`src/rtl/fir_pipe_param.sv`:
```
// Pipelined direct-form FIR: stage 0 registers per-tap products, stage 1 registers the
// (optionally saturated) sum. Coefficients are run-time writable and survive flush.
module fir_pipe_param #(
  parameter int                        TAPS      = 5,
  parameter int                        SAMPLE_W  = 6,
  parameter int                        COEF_W    = 5,
  parameter int                        ACC_W     = SAMPLE_W + COEF_W + 3,
  parameter bit                        SATURATE  = 1'b1,
  parameter logic [TAPS*COEF_W-1:0]    COEF_INIT = {5'd3, 5'd7, 5'd20, 5'd7, 5'd3}
) (
  input  logic                     clock_i,
  input  logic                     reset_i,
  input  logic                     in_valid_i,
  input  logic [SAMPLE_W-1:0]      in_data_i,
  input  logic                     flush_i,
  input  logic                     coef_we_i,
  input  logic [$clog2(TAPS)-1:0]  coef_addr_i,
  input  logic [COEF_W-1:0]        coef_data_i,
  output logic                     out_valid_o,
  output logic [ACC_W-1:0]         out_data_o
);

  localparam int AW     = $clog2(TAPS);
  localparam int PROD_W = SAMPLE_W + COEF_W;
  localparam int SUM_W  = PROD_W + $clog2(TAPS);
  localparam bit ADDR_FULL = ((2 ** AW) == TAPS);
  localparam logic [AW-1:0] TAPS_A = AW'(TAPS);

  logic [COEF_W-1:0]   coef_q [TAPS];
  logic [COEF_W-1:0]   coef_d [TAPS];
  logic [SAMPLE_W-1:0] dly_q  [1:TAPS-1];
  logic [SAMPLE_W-1:0] dly_d  [1:TAPS-1];
  logic [PROD_W-1:0]   prod_q [TAPS];
  logic [PROD_W-1:0]   prod_d [TAPS];
  logic                p_valid_q, p_valid_d;
  logic                out_valid_q, out_valid_d;
  logic [ACC_W-1:0]    out_data_q, out_data_d;

  logic [SUM_W-1:0]    sum;
  logic [ACC_W-1:0]    fit_val;
  logic                addr_ok;

  always_comb begin
    sum = '0;
    for (int k = 0; k < TAPS; k++) begin
      sum = sum + SUM_W'(prod_q[k]);
    end
  end

  // Any bit above ACC_W set means the full-precision sum does not fit.
  always_comb begin
    if (SATURATE && ((sum >> ACC_W) != '0)) begin
      fit_val = '1;
    end else begin
      fit_val = ACC_W'(sum);
    end
  end

  assign addr_ok = ADDR_FULL || (coef_addr_i < TAPS_A);

  always_comb begin
    coef_d      = coef_q;
    dly_d       = dly_q;
    prod_d      = prod_q;
    p_valid_d   = 1'b0;
    out_valid_d = p_valid_q;
    out_data_d  = out_data_q;

    if (in_valid_i) begin
      prod_d[0] = PROD_W'(coef_q[0]) * PROD_W'(in_data_i);
      for (int k = 1; k < TAPS; k++) begin
        prod_d[k] = PROD_W'(coef_q[k]) * PROD_W'(dly_q[k]);
      end
      dly_d[1] = in_data_i;
      for (int k = 2; k < TAPS; k++) begin
        dly_d[k] = dly_q[k-1];
      end
      p_valid_d = 1'b1;
    end

    if (p_valid_q) begin
      out_data_d = fit_val;
    end

    // Products above were formed with coef_q, so a same-edge write only affects later samples.
    if (coef_we_i && addr_ok) begin
      coef_d[coef_addr_i] = coef_data_i;
    end

    if (flush_i) begin
      dly_d       = '{default: '0};
      prod_d      = '{default: '0};
      p_valid_d   = 1'b0;
      out_valid_d = 1'b0;
      out_data_d  = '0;
    end
  end

  always_ff @(posedge clock_i) begin
    if (reset_i) begin
      for (int k = 0; k < TAPS; k++) begin
        coef_q[k] <= COEF_INIT[k*COEF_W +: COEF_W];
      end
      dly_q       <= '{default: '0};
      prod_q      <= '{default: '0};
      p_valid_q   <= 1'b0;
      out_valid_q <= 1'b0;
      out_data_q  <= '0;
    end else begin
      coef_q      <= coef_d;
      dly_q       <= dly_d;
      prod_q      <= prod_d;
      p_valid_q   <= p_valid_d;
      out_valid_q <= out_valid_d;
      out_data_q  <= out_data_d;
    end
  end

  assign out_valid_o = out_valid_q;
  assign out_data_o  = out_data_q;

endmodule

```
`config.mk`:
```
export PLATFORM = ihp-sg13g2
export DESIGN_NAME = fir_pipe_param
export DESIGN_NICKNAME = d
export VERILOG_FILES = /design/src/rtl/fir_pipe_param.sv
export SDC_FILE = /design/constraint.sdc
export NUM_CORES = 1
export LEC_CHECK = 0
export ABC_AREA = 1
export ABC_CLOCK_PERIOD_IN_PS = 2550
export BUFFER_PORTS_ARGS = -buffer_cell sg13g2_buf_2
export CAP_MARGIN = 10
export CORE_AREA = 18 18 195 198
export DETAILED_ROUTE_END_ITERATION = 16
export DIE_AREA = 0 0 213 216
export PLACE_DENSITY = 0.78
export SLEW_MARGIN = 20
export SYNTH_ARGS = -nofsm -noshare
export SYNTH_HDL_FRONTEND = slang
export SYNTH_SLANG_ARGS = --single-unit
```
`constraint.sdc`:
```
create_clock -name clock_i -period 2.55 [get_ports clock_i]
set_input_delay 0.1275 -clock clock_i [delete_from_list [all_inputs] [get_ports clock_i]]
set_output_delay 0.1275 -clock clock_i [all_outputs]
set_load 0.03 [all_outputs]
```
`ihp-sg13g2_excerpts/config.mk`:
```
# From ihp-sg13g2/config.mk (excerpt)
# A value set with ?= is a default, which the design's own settings replace.
export DONT_USE_CELLS += \
sg13g2_lgcp_1 \
sg13g2_sighold \
sg13g2_slgcp_1 \
sg13g2_dfrbp_2
export CORE_MARGIN ?= 17.5
export PLACE_DENSITY ?= 0.65
export MIN_ROUTING_LAYER    ?= Metal2
export MAX_ROUTING_LAYER    ?= Metal5
```
`ihp-sg13g2_excerpts/tech.lef`:
```
# From ihp-sg13g2/lef/sg13g2_tech.lef (excerpt)
LAYER Metal2
  TYPE ROUTING ;
  DIRECTION VERTICAL ;
  PITCH 0.48 ;
  WIDTH 0.20 ;
END Metal2
LAYER Metal3
  TYPE ROUTING ;
  DIRECTION HORIZONTAL ;
  PITCH 0.42 ;
  WIDTH 0.20 ;
END Metal3
LAYER Metal4
  TYPE ROUTING ;
  DIRECTION VERTICAL ;
  PITCH 0.48 ;
  WIDTH 0.20 ;
END Metal4
LAYER Metal5
  TYPE ROUTING ;
  DIRECTION HORIZONTAL ;
  PITCH 0.42 ;
  WIDTH 0.20 ;
END Metal5
# From ihp-sg13g2/lef/sg13g2_stdcell.lef (excerpt)
SITE CoreSite
  CLASS CORE ;
  SIZE 0.48 BY 3.78 ;
END CoreSite
```
`ihp-sg13g2_excerpts/setRC.tcl`:
```
# From ihp-sg13g2/setRC.tcl (excerpt)
# kohm/um and pF/um, for estimates until the routed wires are extracted.
set_layer_rc -layer Metal2 -resistance 2.53519E-03 -capacitance 1.69121E-04
set_layer_rc -layer Metal3 -resistance 1.54329E-03 -capacitance 1.82832E-04
set_layer_rc -layer Metal4 -resistance 6.31424E-04 -capacitance 1.66454E-04
set_layer_rc -layer Metal5 -resistance 6.84051E-04 -capacitance 8.57431E-05
set_wire_rc -signal -resistance 2.07259E-03 -capacitance 1.73072E-04
set_wire_rc -clock -resistance 2.48603E-03 -capacitance 1.44812E-04
```
`ihp-sg13g2_excerpts/cells.lib`:
```
/* An excerpt, not the whole library; the values are those that the flow read. Cells: for some kinds
   of gate, the type with the most instances after synthesis (run 1). Some cells of the worst setup
   path after synthesis (run 1) are included. Delay tables are given for some arcs of that path, cut
   to the rows and columns near its slews and loads. Other cells, attributes and tables are omitted.
   */
/* ihp-sg13g2/lib/sg13g2_stdcell_typ_1p20V_25C.lib */
library (sg13g2_stdcell_typ_1p20V_25C) {
  delay_model : table_lookup;
  capacitive_load_unit (1,pf);
  leakage_power_unit : "1pW";
  time_unit : "1ns";
  voltage_unit : "1V";
  nom_temperature : 25;
  nom_voltage : 1.2;
  operating_conditions (sg13g2_stdcell_typ_1p20V_25C) {
    process : 1;
    temperature : 25;
    voltage : 1.2;
  }
  lu_table_template (TIMING_DELAY_7x7ds1) {
    variable_1 : input_net_transition;
    variable_2 : total_output_net_capacitance;
  }
  cell (sg13g2_a21oi_1) {
    area : 9.072;
    cell_leakage_power : 114.477;
    pin (Y) {
      direction : "output";
      function : "!((A1*A2)+B1)";
    }
    pin (A1) {
      direction : "input";
      capacitance : 0.00301392;
    }
    pin (A2) {
      direction : "input";
      capacitance : 0.00304949;
    }
    pin (B1) {
      direction : "input";
      capacitance : 0.00287829;
    }
  }
  cell (sg13g2_a21oi_2) {
    area : 14.5152;
    pin (Y) {
      direction : "output";
      function : "!((A1*A2)+B1)";
      timing () {
        related_pin : "A1";
        timing_sense : negative_unate;
        timing_type : combinational;
        cell_fall (TIMING_DELAY_7x7ds1) {
          index_1 ("0.0186, 0.0966, 0.174");
          index_2 ("0.001, 0.0468");
          values ( \
            "0.0360945, 0.133629", \
            "0.0637239, 0.17566", \
            "0.0806653, 0.212489" \
          );
        }
      }
    }
    pin (A1) {
      direction : "input";
      capacitance : 0.00581304;
    }
    pin (A2) {
      direction : "input";
      capacitance : 0.00608028;
    }
    pin (B1) {
      direction : "input";
      capacitance : 0.00564011;
    }
  }
  cell (sg13g2_dfrbpq_1) {
    area : 48.9888;
    pin (Q) {
      direction : "output";
      function : "IQ";
      timing () {
        related_pin : "CLK";
        timing_sense : non_unate;
        timing_type : rising_edge;
        cell_rise (TIMING_DELAY_7x7ds1) {
          index_1 ("0.0186, 0.0966");
          index_2 ("0.001, 0.0234");
          values ( \
            "0.156312, 0.221556", \
            "0.193883, 0.259702" \
          );
        }
      }
    }
    pin (CLK) {
      direction : "input";
      capacitance : 0.00276968;
    }
    pin (D) {
      direction : "input";
      capacitance : 0.00141962;
    }
    pin (RESET_B) {
      direction : "input";
      capacitance : 0.00508666;
    }
    ff (IQ,IQN) {
      clear : "RESET_B'";
      clocked_on : "CLK";
      next_state : "D";
    }
  }
  cell (sg13g2_inv_1) {
    area : 5.4432;
    cell_leakage_power : 63.0032;
    pin (Y) {
      direction : "output";
      function : "!(A)";
    }
    pin (A) {
      direction : "input";
      capacitance : 0.00286745;
    }
  }
  cell (sg13g2_nand2_1) {
    area : 7.2576;
    cell_leakage_power : 81.2456;
    pin (Y) {
      direction : "output";
      function : "!(A*B)";
    }
    pin (A) {
      direction : "input";
      capacitance : 0.00288593;
    }
    pin (B) {
      direction : "input";
      capacitance : 0.00297812;
    }
  }
  cell (sg13g2_nand3_1) {
    area : 9.072;
    pin (Y) {
      direction : "output";
      function : "!(A*B*C)";
      timing () {
        related_pin : "A";
        timing_sense : negative_unate;
        timing_type : combinational;
        cell_fall (TIMING_DELAY_7x7ds1) {
          index_1 ("0.0186, 0.0966");
          index_2 ("0.001, 0.0234");
          values ( \
            "0.0439296, 0.180243", \
            "0.0694206, 0.217081" \
          );
        }
      }
    }
    pin (A) {
      direction : "input";
      capacitance : 0.00287977;
    }
    pin (B) {
      direction : "input";
      capacitance : 0.00300949;
    }
    pin (C) {
      direction : "input";
      capacitance : 0.00297917;
    }
  }
  cell (sg13g2_xnor2_1) {
    area : 14.5152;
    cell_leakage_power : 194.767;
    pin (Y) {
      direction : "output";
      function : "!(A^B)";
      timing () {
        related_pin : "A";
        timing_sense : non_unate;
        timing_type : combinational;
        cell_rise (TIMING_DELAY_7x7ds1) {
          index_1 ("0.0186, 0.0966");
          index_2 ("0.001, 0.0234");
          values ( \
            "0.0543961, 0.186415", \
            "0.0819378, 0.218583" \
          );
        }
      }
    }
    pin (A) {
      direction : "input";
      capacitance : 0.00562179;
    }
    pin (B) {
      direction : "input";
      capacitance : 0.00508831;
    }
  }
}
```
## The excerpt's cells in the synthesized netlist (run 1)

Instances and area:

| library cell | count | area (µm²) |
|---|---|---|
| nand2_1 | 223 | 1,618.4 |
| xnor2_1 | 188 | 2,728.9 |
| a21oi_1 | 182 | 1,651.1 |
| inv_1 | 141 | 767.5 |
| dfrbpq_1 | 120 | 5,878.7 |
| nand3_1 | 25 | 226.8 |
| a21oi_2 | 3 | 43.5 |
| types not in the excerpt (18) | 569 | 5,528.2 |
| all cells | 1,451 | 18,443.1 |

## Worst setup path after synthesis (run 1), arc by arc

OpenSTA, ideal clock, no wires.

- Path type: flip-flop to flip-flop
- Launch clock arrival: 0.0000 ns

Arcs:

| library cell | timing arc | transitions | slew at the input (ns) | load capacitance (pF) | arc delay (ns) | output arrival (ns) |
|---|---|---|---|---|---|---|
| dfrbpq_1 | CLK->Q | rise->rise | 0.0000 | 0.0121 | 0.1796 | 0.1796 |
| xnor2_1 | A->Y | rise->rise | 0.0598 | 0.0086 | 0.1148 | 0.2944 |
| xnor2_1 | B->Y | rise->rise | 0.1054 | 0.0081 | 0.1245 | 0.4189 |
| xnor2_1 | B->Y | rise->rise | 0.1076 | 0.0081 | 0.1250 | 0.5440 |
| xnor2_1 | B->Y | rise->rise | 0.1079 | 0.0082 | 0.1255 | 0.6694 |
| xor2_1 | B->X | rise->rise | 0.1088 | 0.0082 | 0.1515 | 0.8210 |
| xor2_1 | B->X | rise->rise | 0.0978 | 0.0080 | 0.1476 | 0.9685 |
| xnor2_1 | B->Y | rise->rise | 0.0963 | 0.0116 | 0.1420 | 1.1105 |
| nand2_2 | B->Y | rise->fall | 0.1325 | 0.0055 | 0.0755 | 1.1860 |
| nand2_2 | A->Y | fall->rise | 0.0508 | 0.0108 | 0.0444 | 1.2304 |
| nand2_2 | A->Y | rise->fall | 0.0421 | 0.0055 | 0.0446 | 1.2749 |
| nand2_2 | A->Y | fall->rise | 0.0415 | 0.0108 | 0.0416 | 1.3165 |
| nand2_2 | A->Y | rise->fall | 0.0415 | 0.0055 | 0.0444 | 1.3609 |
| nand2_2 | A->Y | fall->rise | 0.0415 | 0.0108 | 0.0416 | 1.4024 |
| nand2_2 | A->Y | rise->fall | 0.0415 | 0.0057 | 0.0448 | 1.4472 |
| nand3_1 | A->Y | fall->rise | 0.0420 | 0.0088 | 0.0570 | 1.5043 |
| nand3_1 | A->Y | rise->fall | 0.0614 | 0.0084 | 0.1051 | 1.6093 |
| nand2_2 | A->Y | fall->rise | 0.0982 | 0.0059 | 0.0489 | 1.6582 |
| nand3_1 | A->Y | rise->fall | 0.0380 | 0.0084 | 0.0963 | 1.7545 |
| nand2_2 | A->Y | fall->rise | 0.0950 | 0.0058 | 0.0481 | 1.8026 |
| nand3_1 | A->Y | rise->fall | 0.0373 | 0.0085 | 0.0967 | 1.8993 |
| nand2_2 | B->Y | fall->rise | 0.0984 | 0.0058 | 0.0579 | 1.9572 |
| a21oi_2 | A1->Y | rise->fall | 0.0405 | 0.0014 | 0.0448 | 2.0020 |

- Data arrival time: 2.0020 ns
- Data required time: 2.4252 ns
- Path slack: 0.4232 ns

==> results.cfg, run 1 <==
[setup_path]
crit-reg2reg-launch = prod_q[13]$_SDFFE_PP0P_
cp_common_cell = nand2_2
cpLargestDelayFamily = simple AND/OR/NAND/NOR gates
critPathSlowestCell = dfrbpq_2
max_stage_delay_ps = 200
worstRegToRegCells = 27
crit_fanout = 4
crit_type = flip-flop to flip-flop
start_kind = flip-flop
cp-end-kind = flip-flop
crit_buf_inv = 4
r2r_setup_slack_ps = 130
reg2reg_to = out_data_o[11]$_SDFFE_PP0P_
critPathRequiredTime_ps = 2800
worstPathArrival_ps = 2670

[logic_synthesis]
yosysUniqueCellTypes = 25
avgSynthCellArea_um2 = 12.7
ys_ff_latch = 120
seq_area_frac_synth_pct = 31.9
syn_area_um2 = 18400
syn_inst = 1451
yosysWarnings = 1
ys.flop_type = dfrbpq_1

[timing]
slew_headroom_pct = 84.7
worstMarginPinSlew_ps = 384
clock_skew_ps = 15.9
setup_violations = 0
finalCriticalPeriod_ps = 2420
fin_crit_sh_pct = 94.8
drv_fanout = 1
slew_violations = 0
hold_viol = 0
timing.hold.ws_ps = 29.3
max_freq_ghz = 0.414

[power]
irDropWorstVdd_mv = 13.3
power_uw = 5870
leakage_uw = 0.753
power_density_nw_per_um2 = 278

[cts]
clkSlewWorstSetupHoldPaths_ps = 30
clockBufferDepth = 3
cts_max_level = 5
clockRootBuffer = buf_8
cts_tree = done
clk_latency_ps = 380
clkSinkCount = 120
numCtsBuffers = 49

[floorplan]
io_pins = 34
start_util_pct = 58.8
taps = 0
core_um2 = 31400
dieHeight_um = 216
die_w_um = 213
dieArea_um2 = 46000
num_rows = 47

[min_path]
hold_path_startpoint = in_data_i[1]
hp-class = input pin to flip-flop
hold_path_depth = 3
holdPathEnd = dly_q[19]$_SDFFE_PP0P_

[grt]
overflow = 0
grt_pass1_vias = 8912
grt_pass1_wl_um = 52300
antenna_found_initial = 0
grt_max_degree = 17
grt_use_total_pct = 9.45

[drt]
drt_iter0_markers = 388
first_pass_iters = 4
routed_wl_um = 32800
ant_nets = 0
vias = 9043
routedWlPerCell_um = 19.9
drt-vias-per-instance = 5.48
route.detailed.drc = 0

[layout]
final_cell_mix = 220 x nand2_1, 188 x xnor2_1, 182 x a21oi_1
final_common_cell = nand2_1
diodes = 0
drive_above_1_share_pct = 6.79
area_delta_synth_final_pct = 14.5
layout.nets = 1662

[outcome]
violations = fanout limit
outcome = finished, violations left

[place]
gp_congestion = 0.496
io_buffers = 33
dp_hpwl_um = 25800

[flow_run]
cap_violations = 0
cell families after synthesis:
family          Yosys count  synth area share [%]
xor+xnor                292                  23.0
buf+inv                 229                  7.76
other cells               1                0.0394
flops                   120                  31.9
simple gates            469                  20.2
compound gates          340                  17.2
synth_stat cells, drive strengths merged, types with 3 or more instances:
cell	instances	share of area (%)
a21oi	185	9.2
inv	141	4.2
and2	13	0.64
nor2b	51	2.5
nor3	3	0.15
xnor2	188	15
buf	88	3.6
a21o	12	0.83
nor2	89	3.5
xor2	104	8.2
o21ai	134	6.6
dfrbpq	120	32
nand2b	46	2.3
nand2	236	9.5
a22oi	8	0.47
nand3	25	1.2
through the flow:
stage	instances	instance area, µm²	util (%)	setup WS [ps]	TNS [ps]
5_1_grt	1649	21100	67.3	-26.4	-69.1
3_5_place_dp	1567	19300	61.6	137	0
6_report	1649	21100	67.3	133	0
2_1_floorplan	1570	19300	-	423	0
4_1_cts	1627	20900	66.7	143	0
3_3_place_gp	1567	19300	61.6	277	0
layer usage:
metal	up-vias	global-route usage, %	wire length (µm)
Metal5	-	0	0
Metal2	3877	23.1	17500
Metal3	217	15.4	14100
Metal1	4949	-	-
Metal4	0	0	1150
what timing repair did:
action	in CTS	in global routing
setup endpoints to repair	0	10
hold endpoints to repair	7	2
hold buffers	3	2
gates resized for setup	0	13
setup buffers	0	20
report_power, final:
| group | total [µW] | switching (µW) | internal, µW |
|---|---|---|---|
| sequential | 2660 | 51.4 | 2610 |
| combinational | 596 | 354 | 242 |
| clock | 2620 | 753 | 1870 |
how the worst max path moves through the flow:
stage                       startpoint  cells past startpoint                     endpoint
6_report       prod_q[13]$_SDFFE_PP0P_                     27  out_data_o[11]$_SDFFE_PP0P_
5_1_grt        prod_q[13]$_SDFFE_PP0P_                     24  out_data_o[13]$_SDFFE_PP0P_
4_1_cts         prod_q[1]$_SDFFE_PP0P_                     26  out_data_o[12]$_SDFFE_PP0P_
3_5_place_dp    prod_q[1]$_SDFFE_PP0P_                     26  out_data_o[12]$_SDFFE_PP0P_
3_3_place_gp    prod_q[1]$_SDFFE_PP0P_                     26  out_data_o[12]$_SDFFE_PP0P_
2_1_floorplan   prod_q[3]$_SDFFE_PP0P_                     22  out_data_o[12]$_SDFFE_PP0P_
flip-flops by register name (all words and copies together) (netlist names):
| register | count |
|---|---|
| coef_q | 25 |
| out_data_o | 14 |
| prod_q | 55 |
| p_valid_q | 1 |
| dly_q | 24 |
| out_valid_o | 1 |
area by class of cell:
cell class                      count  area (µm²)
Clock buffer                       49        1500
Sequential cell                   120        5900
Tie cell                          120         871
Timing Repair Buffer              110         905
Fill cell                        1585       10300
Multi-Input combinational cell   1101       11100
Inverter                          141         767
Clock inverter                      8        43.5
worst min-delay path, stage by stage:
cell	delay, ps
buf_2	100
o21ai_1	100
a21oi_1	40
(Power assumes the default switching activity.)
==> run 2: changes to the inputs <==
--- a/config.mk
+++ b/config.mk
@@ -7,12 +7,12 @@
 export LEC_CHECK = 0
 export ABC_AREA = 1
 export ABC_CLOCK_PERIOD_IN_PS = 2550
-export BUFFER_PORTS_ARGS = -buffer_cell sg13g2_buf_2
 export CAP_MARGIN = 10
-export CORE_AREA = 18 18 195 198
+export CORE_AREA = 18 18 188 191
 export DETAILED_ROUTE_END_ITERATION = 16
-export DIE_AREA = 0 0 213 216
-export PLACE_DENSITY = 0.78
+export DIE_AREA = 0 0 206 209
+export DONT_BUFFER_PORTS = 1
+export PLACE_DENSITY = 0.82
 export SLEW_MARGIN = 20
 export SYNTH_ARGS = -nofsm -noshare
 export SYNTH_HDL_FRONTEND = slang
==> run 2 against run 1 <==
Effect of this change:
- the run still ends with fanout limit unresolved
- die area decreased by 6.4%
- global-route usage increased by 1.4 points
- sequential share of layout area shrank 0.092 points
- register-to-register slack hardly changed
- design area rose by 0.15%
- clock-buffer cell count stayed put
- worst hold slack worse by 15 ps
- utilization is 6.1 points higher
- sequential power about the same
- clock skew fell by 7.4 ps
- largest power group unchanged
- first-iteration DRC count up 18%
==> results.cfg, run 2 (same netlist as run 1, synthesis figures left out) <==
[grt]
grt_pass1_wl_um = 55500
grt_max_degree = 55
overflow = 0
grt_use_total_pct = 10.8
grt_pass1_vias = 8998
antenna_found_initial = 0

[timing]
setup_violations = 0
hold_viol = 0
clock_skew_ps = 8.54
drv_fanout = 1
rsz0062_at_grt = true
slew_headroom_pct = 87.4
worstMarginPinSlew_ps = 315
finalCriticalPeriod_ps = 2430
max_freq_ghz = 0.412
fin_crit_sh_pct = 95.1
slew_violations = 0

[layout]
drive_above_1_share_pct = 4.51
area_delta_synth_final_pct = 14.7
final_common_cell = nand2_1
largest_register_ff_count = 55
largestRegisters = prod_q x55, coef_q x25, dly_q x24
final_cell_mix = 220 x nand2_1, 188 x xnor2_1, 182 x a21oi_1
final_area_um2 = 21200
layout.nets = 1652
final_cell_count_no_fill = 1639
largest_register = prod_q
diodes = 0
nFillCells = 1330

[power]
irDropWorstVdd_mv = 12.0
seq_power_share_pct = 45.0
p_clk_share_pct = 44.6
switchingPower_uw = 1190
leakage_uw = 0.605
power_density_nw_per_um2 = 280
swShare_pct = 20.2
comb_power_share_pct = 10.3
internal_power_uw = 4720
power_uw = 5920

[min_path]
hold_path_depth = 3
hold_path_startpoint = in_valid_i
hp-class = input pin to flip-flop
holdPathEnd = prod_q[32]$_SDFFE_PP0P_

[drt]
routedWlPerCell_um = 21.7
first_pass_iters = 4
drt-vias-per-instance = 5.69
route.detailed.drc = 0
vias = 9321
ant_nets = 0
drt_iter0_markers = 458
routed_wl_um = 35600

[setup_path]
critPathRequiredTime_ps = 2790
critPathSlowestCell = dfrbpq_1
r2r_setup_slack_ps = 120
crit_fanout = 6
cp_common_cell = xnor2_1
cp-end-kind = flip-flop
start_kind = flip-flop
worstPathArrival_ps = 2670
crit-reg2reg-launch = dly_q[7]$_SDFFE_PP0P_
worstPathCellList = nand2_1 -> xor2_1 -> xnor2_1 -> xor2_1 -> xnor2_1 -> xnor2_1 -> xnor2_1 -> xor2_1 -> a21oi_1 -> o21ai_1 -> a21o_1 -> a21o_1 -> nand2_1 -> nand2_1 -> xnor2_1 -> a21oi_1
reg2reg_to = prod_q[20]$_SDFFE_PP0P_
max_stage_delay_ps = 230
crit_type = flip-flop to flip-flop
worstRegToRegCells = 16

[cts]
clkSinkCount = 120
clkSlewWorstSetupHoldPaths_ps = 20
cts_tree = done
clockBufferDepth = 3
numCtsBuffers = 49
clk_latency_ps = 370
cts_max_level = 5
clockRootBuffer = buf_8

[floorplan]
taps = 0
start_util_pct = 64.0
die_w_um = 206
core_um2 = 28800
dieHeight_um = 209
io_pins = 34
num_rows = 45
dieArea_um2 = 43100

[place]
gp_congestion = 0.491
dp_hpwl_um = 24900
dpl_cell_area_um2 = 18900
io_buffers = 0
dp.cells = 1515

[flow_run]
cap_violations = 0

[outcome]
outcome = finished, violations left
violations = fanout limit
==> run 2: cell types whose count changed in the layout (fill, tap and decap cells not counted), sizes merged <==
cell | before | now
dlygate4sd3 | 5 | 24
buf | 154 | 125
==> run 2: metal layers <==
layer / GRT usage (%) / share of wire (%) / wire (µm)
Metal2: 26.8 / 52 / 18500
Metal3: 17.2 / 43 / 15400
Metal4: 0.142 / 4.7 / 1670
Metal5: 0 / 0.18 / 63
==> run 2: metrics by stage <==
step	TNS, ps	hold slack, ps	setup slack (ps)	utilization (%)
3_5_place_dp	0	246	121	65.5
3_3_place_gp	0	244	283	65.5
6_report	0	14.6	125	73.4
2_1_floorplan	0	235	423	-
5_1_grt	-272	0.153	-92.6	73.4
4_1_cts	0	2.83	89.3	72.2
==> run 2: power by group through the flow <==
stage          Clock (µW)  Sequential (µW)  Combinational, µW
2_1_floorplan           0             2650                477
6_report             2640             2660                612
3_3_place_gp            0             2680                505
4_1_cts              2650             2660                578
5_1_grt              2760             2670                678
3_5_place_dp            0             2680                521
==> run 2: area by class of cell <==
type | count | area, µm² | area share (%)
Clock buffer | 49 | 1500 | 7.11
Clock inverter | 8 | 43.5 | 0.206
Inverter | 141 | 771 | 3.64
Multi-Input combinational cell | 1101 | 11100 | 52.6
Sequential cell | 120 | 5890 | 27.8
Tie cell | 120 | 871 | 4.12
Timing Repair Buffer | 100 | 943 | 4.46
==> run 2: timing repair <==
item	4_1_cts	5_1_grt
hold buffers	24	0
hold endpoints to repair	70	0
setup buffers	0	22
setup endpoints to repair	0	6
resized for setup	0	9
==> run 2: worst max path at each step <==
stage,cells after the start,start,slack [ps],endpoint
after floorplan,22,prod_q[3]$_SDFFE_PP0P_,420,out_data_o[12]$_SDFFE_PP0P_
after global placement,22,prod_q[3]$_SDFFE_PP0P_,280,out_data_o[12]$_SDFFE_PP0P_
after detailed placement,27,prod_q[2]$_SDFFE_PP0P_,120,out_data_o[12]$_SDFFE_PP0P_
after CTS,27,prod_q[2]$_SDFFE_PP0P_,90,out_data_o[12]$_SDFFE_PP0P_
after global routing,16,dly_q[7]$_SDFFE_PP0P_,-90,prod_q[20]$_SDFFE_PP0P_
final,16,dly_q[7]$_SDFFE_PP0P_,120,prod_q[20]$_SDFFE_PP0P_
==> run 2: critical path, delay by kind of cell, from the launching register on <==
family | cells | cell delay [ps]
AND/OR/NAND/NOR | 3 | 200
XOR/XNOR | 8 | 1210
flip-flops | 1 | 230
AO/OA/AOI/OAI | 5 | 660
==> run 3: changes to the inputs <==
--- a/config.mk
+++ b/config.mk
@@ -6,13 +6,13 @@
 export NUM_CORES = 1
 export LEC_CHECK = 0
 export ABC_AREA = 1
-export ABC_CLOCK_PERIOD_IN_PS = 2550
+export ABC_CLOCK_PERIOD_IN_PS = 2050
 export CAP_MARGIN = 10
-export CORE_AREA = 18 18 188 191
+export CORE_AREA = 18 18 178 220
 export DETAILED_ROUTE_END_ITERATION = 16
-export DIE_AREA = 0 0 206 209
+export DIE_AREA = 0 0 196 238
 export DONT_BUFFER_PORTS = 1
-export PLACE_DENSITY = 0.82
+export PLACE_DENSITY = 0.78
 export SLEW_MARGIN = 20
 export SYNTH_ARGS = -nofsm -noshare
 export SYNTH_HDL_FRONTEND = slang
==> constraint.sdc (replaced) <==
create_clock -name clock_i -period 2.05 [get_ports clock_i]
set_input_delay 0.1025 -clock clock_i [delete_from_list [all_inputs] [get_ports clock_i]]
set_output_delay 0.1025 -clock clock_i [all_outputs]
set_load 0.03 [all_outputs]
==> run 3 against run 2 <==
Effect of this change:
- the flow finishes with violations (fanout limit, setup timing)
- flip-flop and latch count unchanged
- clock-buffer cell count unchanged
- clock power up 25%
- register-to-register slack worse by 440 ps
- combinational power up 56%
- maximum frequency up 2.7%
- sequential share of layout area down 3.1 points
- global-route usage up 0.37 points
- worst hold slack worse by 10 ps
- non-clock buffer count up 334
- critical path depth up 8
- critical path type unchanged
- largest cell class unchanged
==> results.cfg, run 3 (same netlist as run 1, synthesis figures left out) <==
[grt]
antenna_found_initial = 0
grt_pass1_vias = 10300
grt_use_total_pct = 11.2
overflow = 0
grt_pass1_wl_um = 62900
grt_max_degree = 69

[setup_path]
worstPathArrival_ps = 2620
crit_fanout = 3
cp-end-kind = flip-flop
start_kind = flip-flop
critPathRequiredTime_ps = 2310
crit_type = flip-flop to flip-flop

[place]
dpl_worst_slack_ps = -166
io_buffers = 0
dpl_cell_area_um2 = 20600
gp_congestion = 0.495
dp.cells = 1742
dp_hpwl_um = 26400

[layout]
layout.nets = 1986
final_common_cell = buf_1
drive_above_1_share_pct = 9.17
largest_register = prod_q
largest_register_ff_count = 55
nFillCells = 1378
diodes = 0
area_delta_synth_final_pct = 29.9
final_cell_count_no_fill = 1973
final_cell_mix = 385 x buf_1, 188 x xnor2_1, 178 x nand2_1
final_util_pct = 75.1
largestRegisters = prod_q x55, coef_q x25, dly_q x24
final_area_um2 = 24000

[cts]
clockRootBuffer = buf_8
clkSlewWorstSetupHoldPaths_ps = 20
cts_tree = done
numCtsBuffers = 49
clockBufferDepth = 3
clk_latency_ps = 380
clkSinkCount = 120
cts_max_level = 5

[drt]
route.detailed.drc = 0
first_pass_iters = 5
drt_iter0_markers = 811
routedWlPerCell_um = 21.0
drt-vias-per-instance = 5.50
routed_wl_um = 41400
ant_nets = 0
vias = 10900

[floorplan]
dieArea_um2 = 46600
die_w_um = 196
io_pins = 34
num_rows = 53
core_um2 = 31900
dieHeight_um = 238
start_util_pct = 57.8
taps = 0

[timing]
timing.hold.ws_ps = 4.47
rsz0062_at_grt = true
slew_headroom_pct = 85.6
setup_ws_ps = -312
worstMarginPinSlew_ps = 362
max_freq_ghz = 0.423
finalCriticalPeriod_ps = 2360
clock_skew_ps = 16.1
fin_crit_sh_pct = 115
hold_viol = 0
drv_fanout = 1
setup_violations = 27
slew_violations = 0

[min_path]
hp-class = input pin to flip-flop

[power]
power_density_nw_per_um2 = 315
leakage_uw = 0.667
irDropWorstVdd_mv = 4.09

[flow_run]
cap_violations = 0

[outcome]
outcome = finished, violations left
violations = fanout limit, setup timing
[run 3: path summary, 6_finish.rpt]
path | start | end | slack [ps] | cells after the start
worst max-delay path | prod_q[14]$_SDFFE_PP0P_ | out_data_o[11]$_SDFFE_PP0P_ | -310 | 24
worst max register to register | prod_q[14]$_SDFFE_PP0P_ | out_data_o[11]$_SDFFE_PP0P_ | -310 | 24
worst min-delay path | in_valid_i | dly_q[6]$_SDFFE_PP0P_ | 4 | 3
worst min register to register | prod_q[31]$_SDFFE_PP0P_ | prod_q[31]$_SDFFE_PP0P_ | 320 | 2
[run 3: repair_timing]
item / CTS / global route
hold buffers: 23 / 0
endpoints found under the setup margin: 21 / 39
pin swaps: 77 / 110
gates resized for setup: 49 / 54
setup buffers: 129 / 54
hold endpoints to repair: 89 / 0
[run 3: area by class of cell]
cell class	instances	area (µm²)	area share, %
clock inverter	8	43.5	0.182
clock buffer	49	1500	6.28
timing repair buffer	434	3480	14.5
inverter	141	778	3.25
multi-input combinational	1101	11400	47.4
tie	120	871	3.63
sequential	120	5930	24.7
[run 3: power by group]
group	switching, µW	internal, µW
Sequential	64.8	3250
Clock	968	2320
Combinational	523	431
[run 3: through the flow]
stage	setup TNS, ps	total power [µW]
detailed placement	-1550	4080
CTS	-2090	7510
floorplan	-237	3890
finish	-3830	7560
global placement	-268	4050
global route	-8770	7810
[run 3: per-layer routing]
layer   vias to the layer above  routed length, µm  global-route usage (%)
Metal4                        6               3820                   0.620
Metal5                        -                 43                       0
Metal2                     4728              22500                    30.2
Metal1                     5589                  -                       -
Metal3                      538              15100                    15.6
[run 3: worst max-delay path: stages, from the launching register on]
cell and delay, ps:
dfrbpq_2 180, xnor2_1 110, xnor2_1 160, xnor2_1 140
xnor2_1 140, xor2_1 170, xor2_1 170, xnor2_1 120
buf_1 100, nand2_2 50, nand2_2 40, nand2_2 40
nand2_2 40, nand2_2 50, nand2_2 40, nand2_2 50
nand3_1 60, nand3_1 120, nand2_2 70, inv_2 30
o21ai_1 120, nand3_1 110, nand2_1 50, nor2_1 40
nor2_1 50
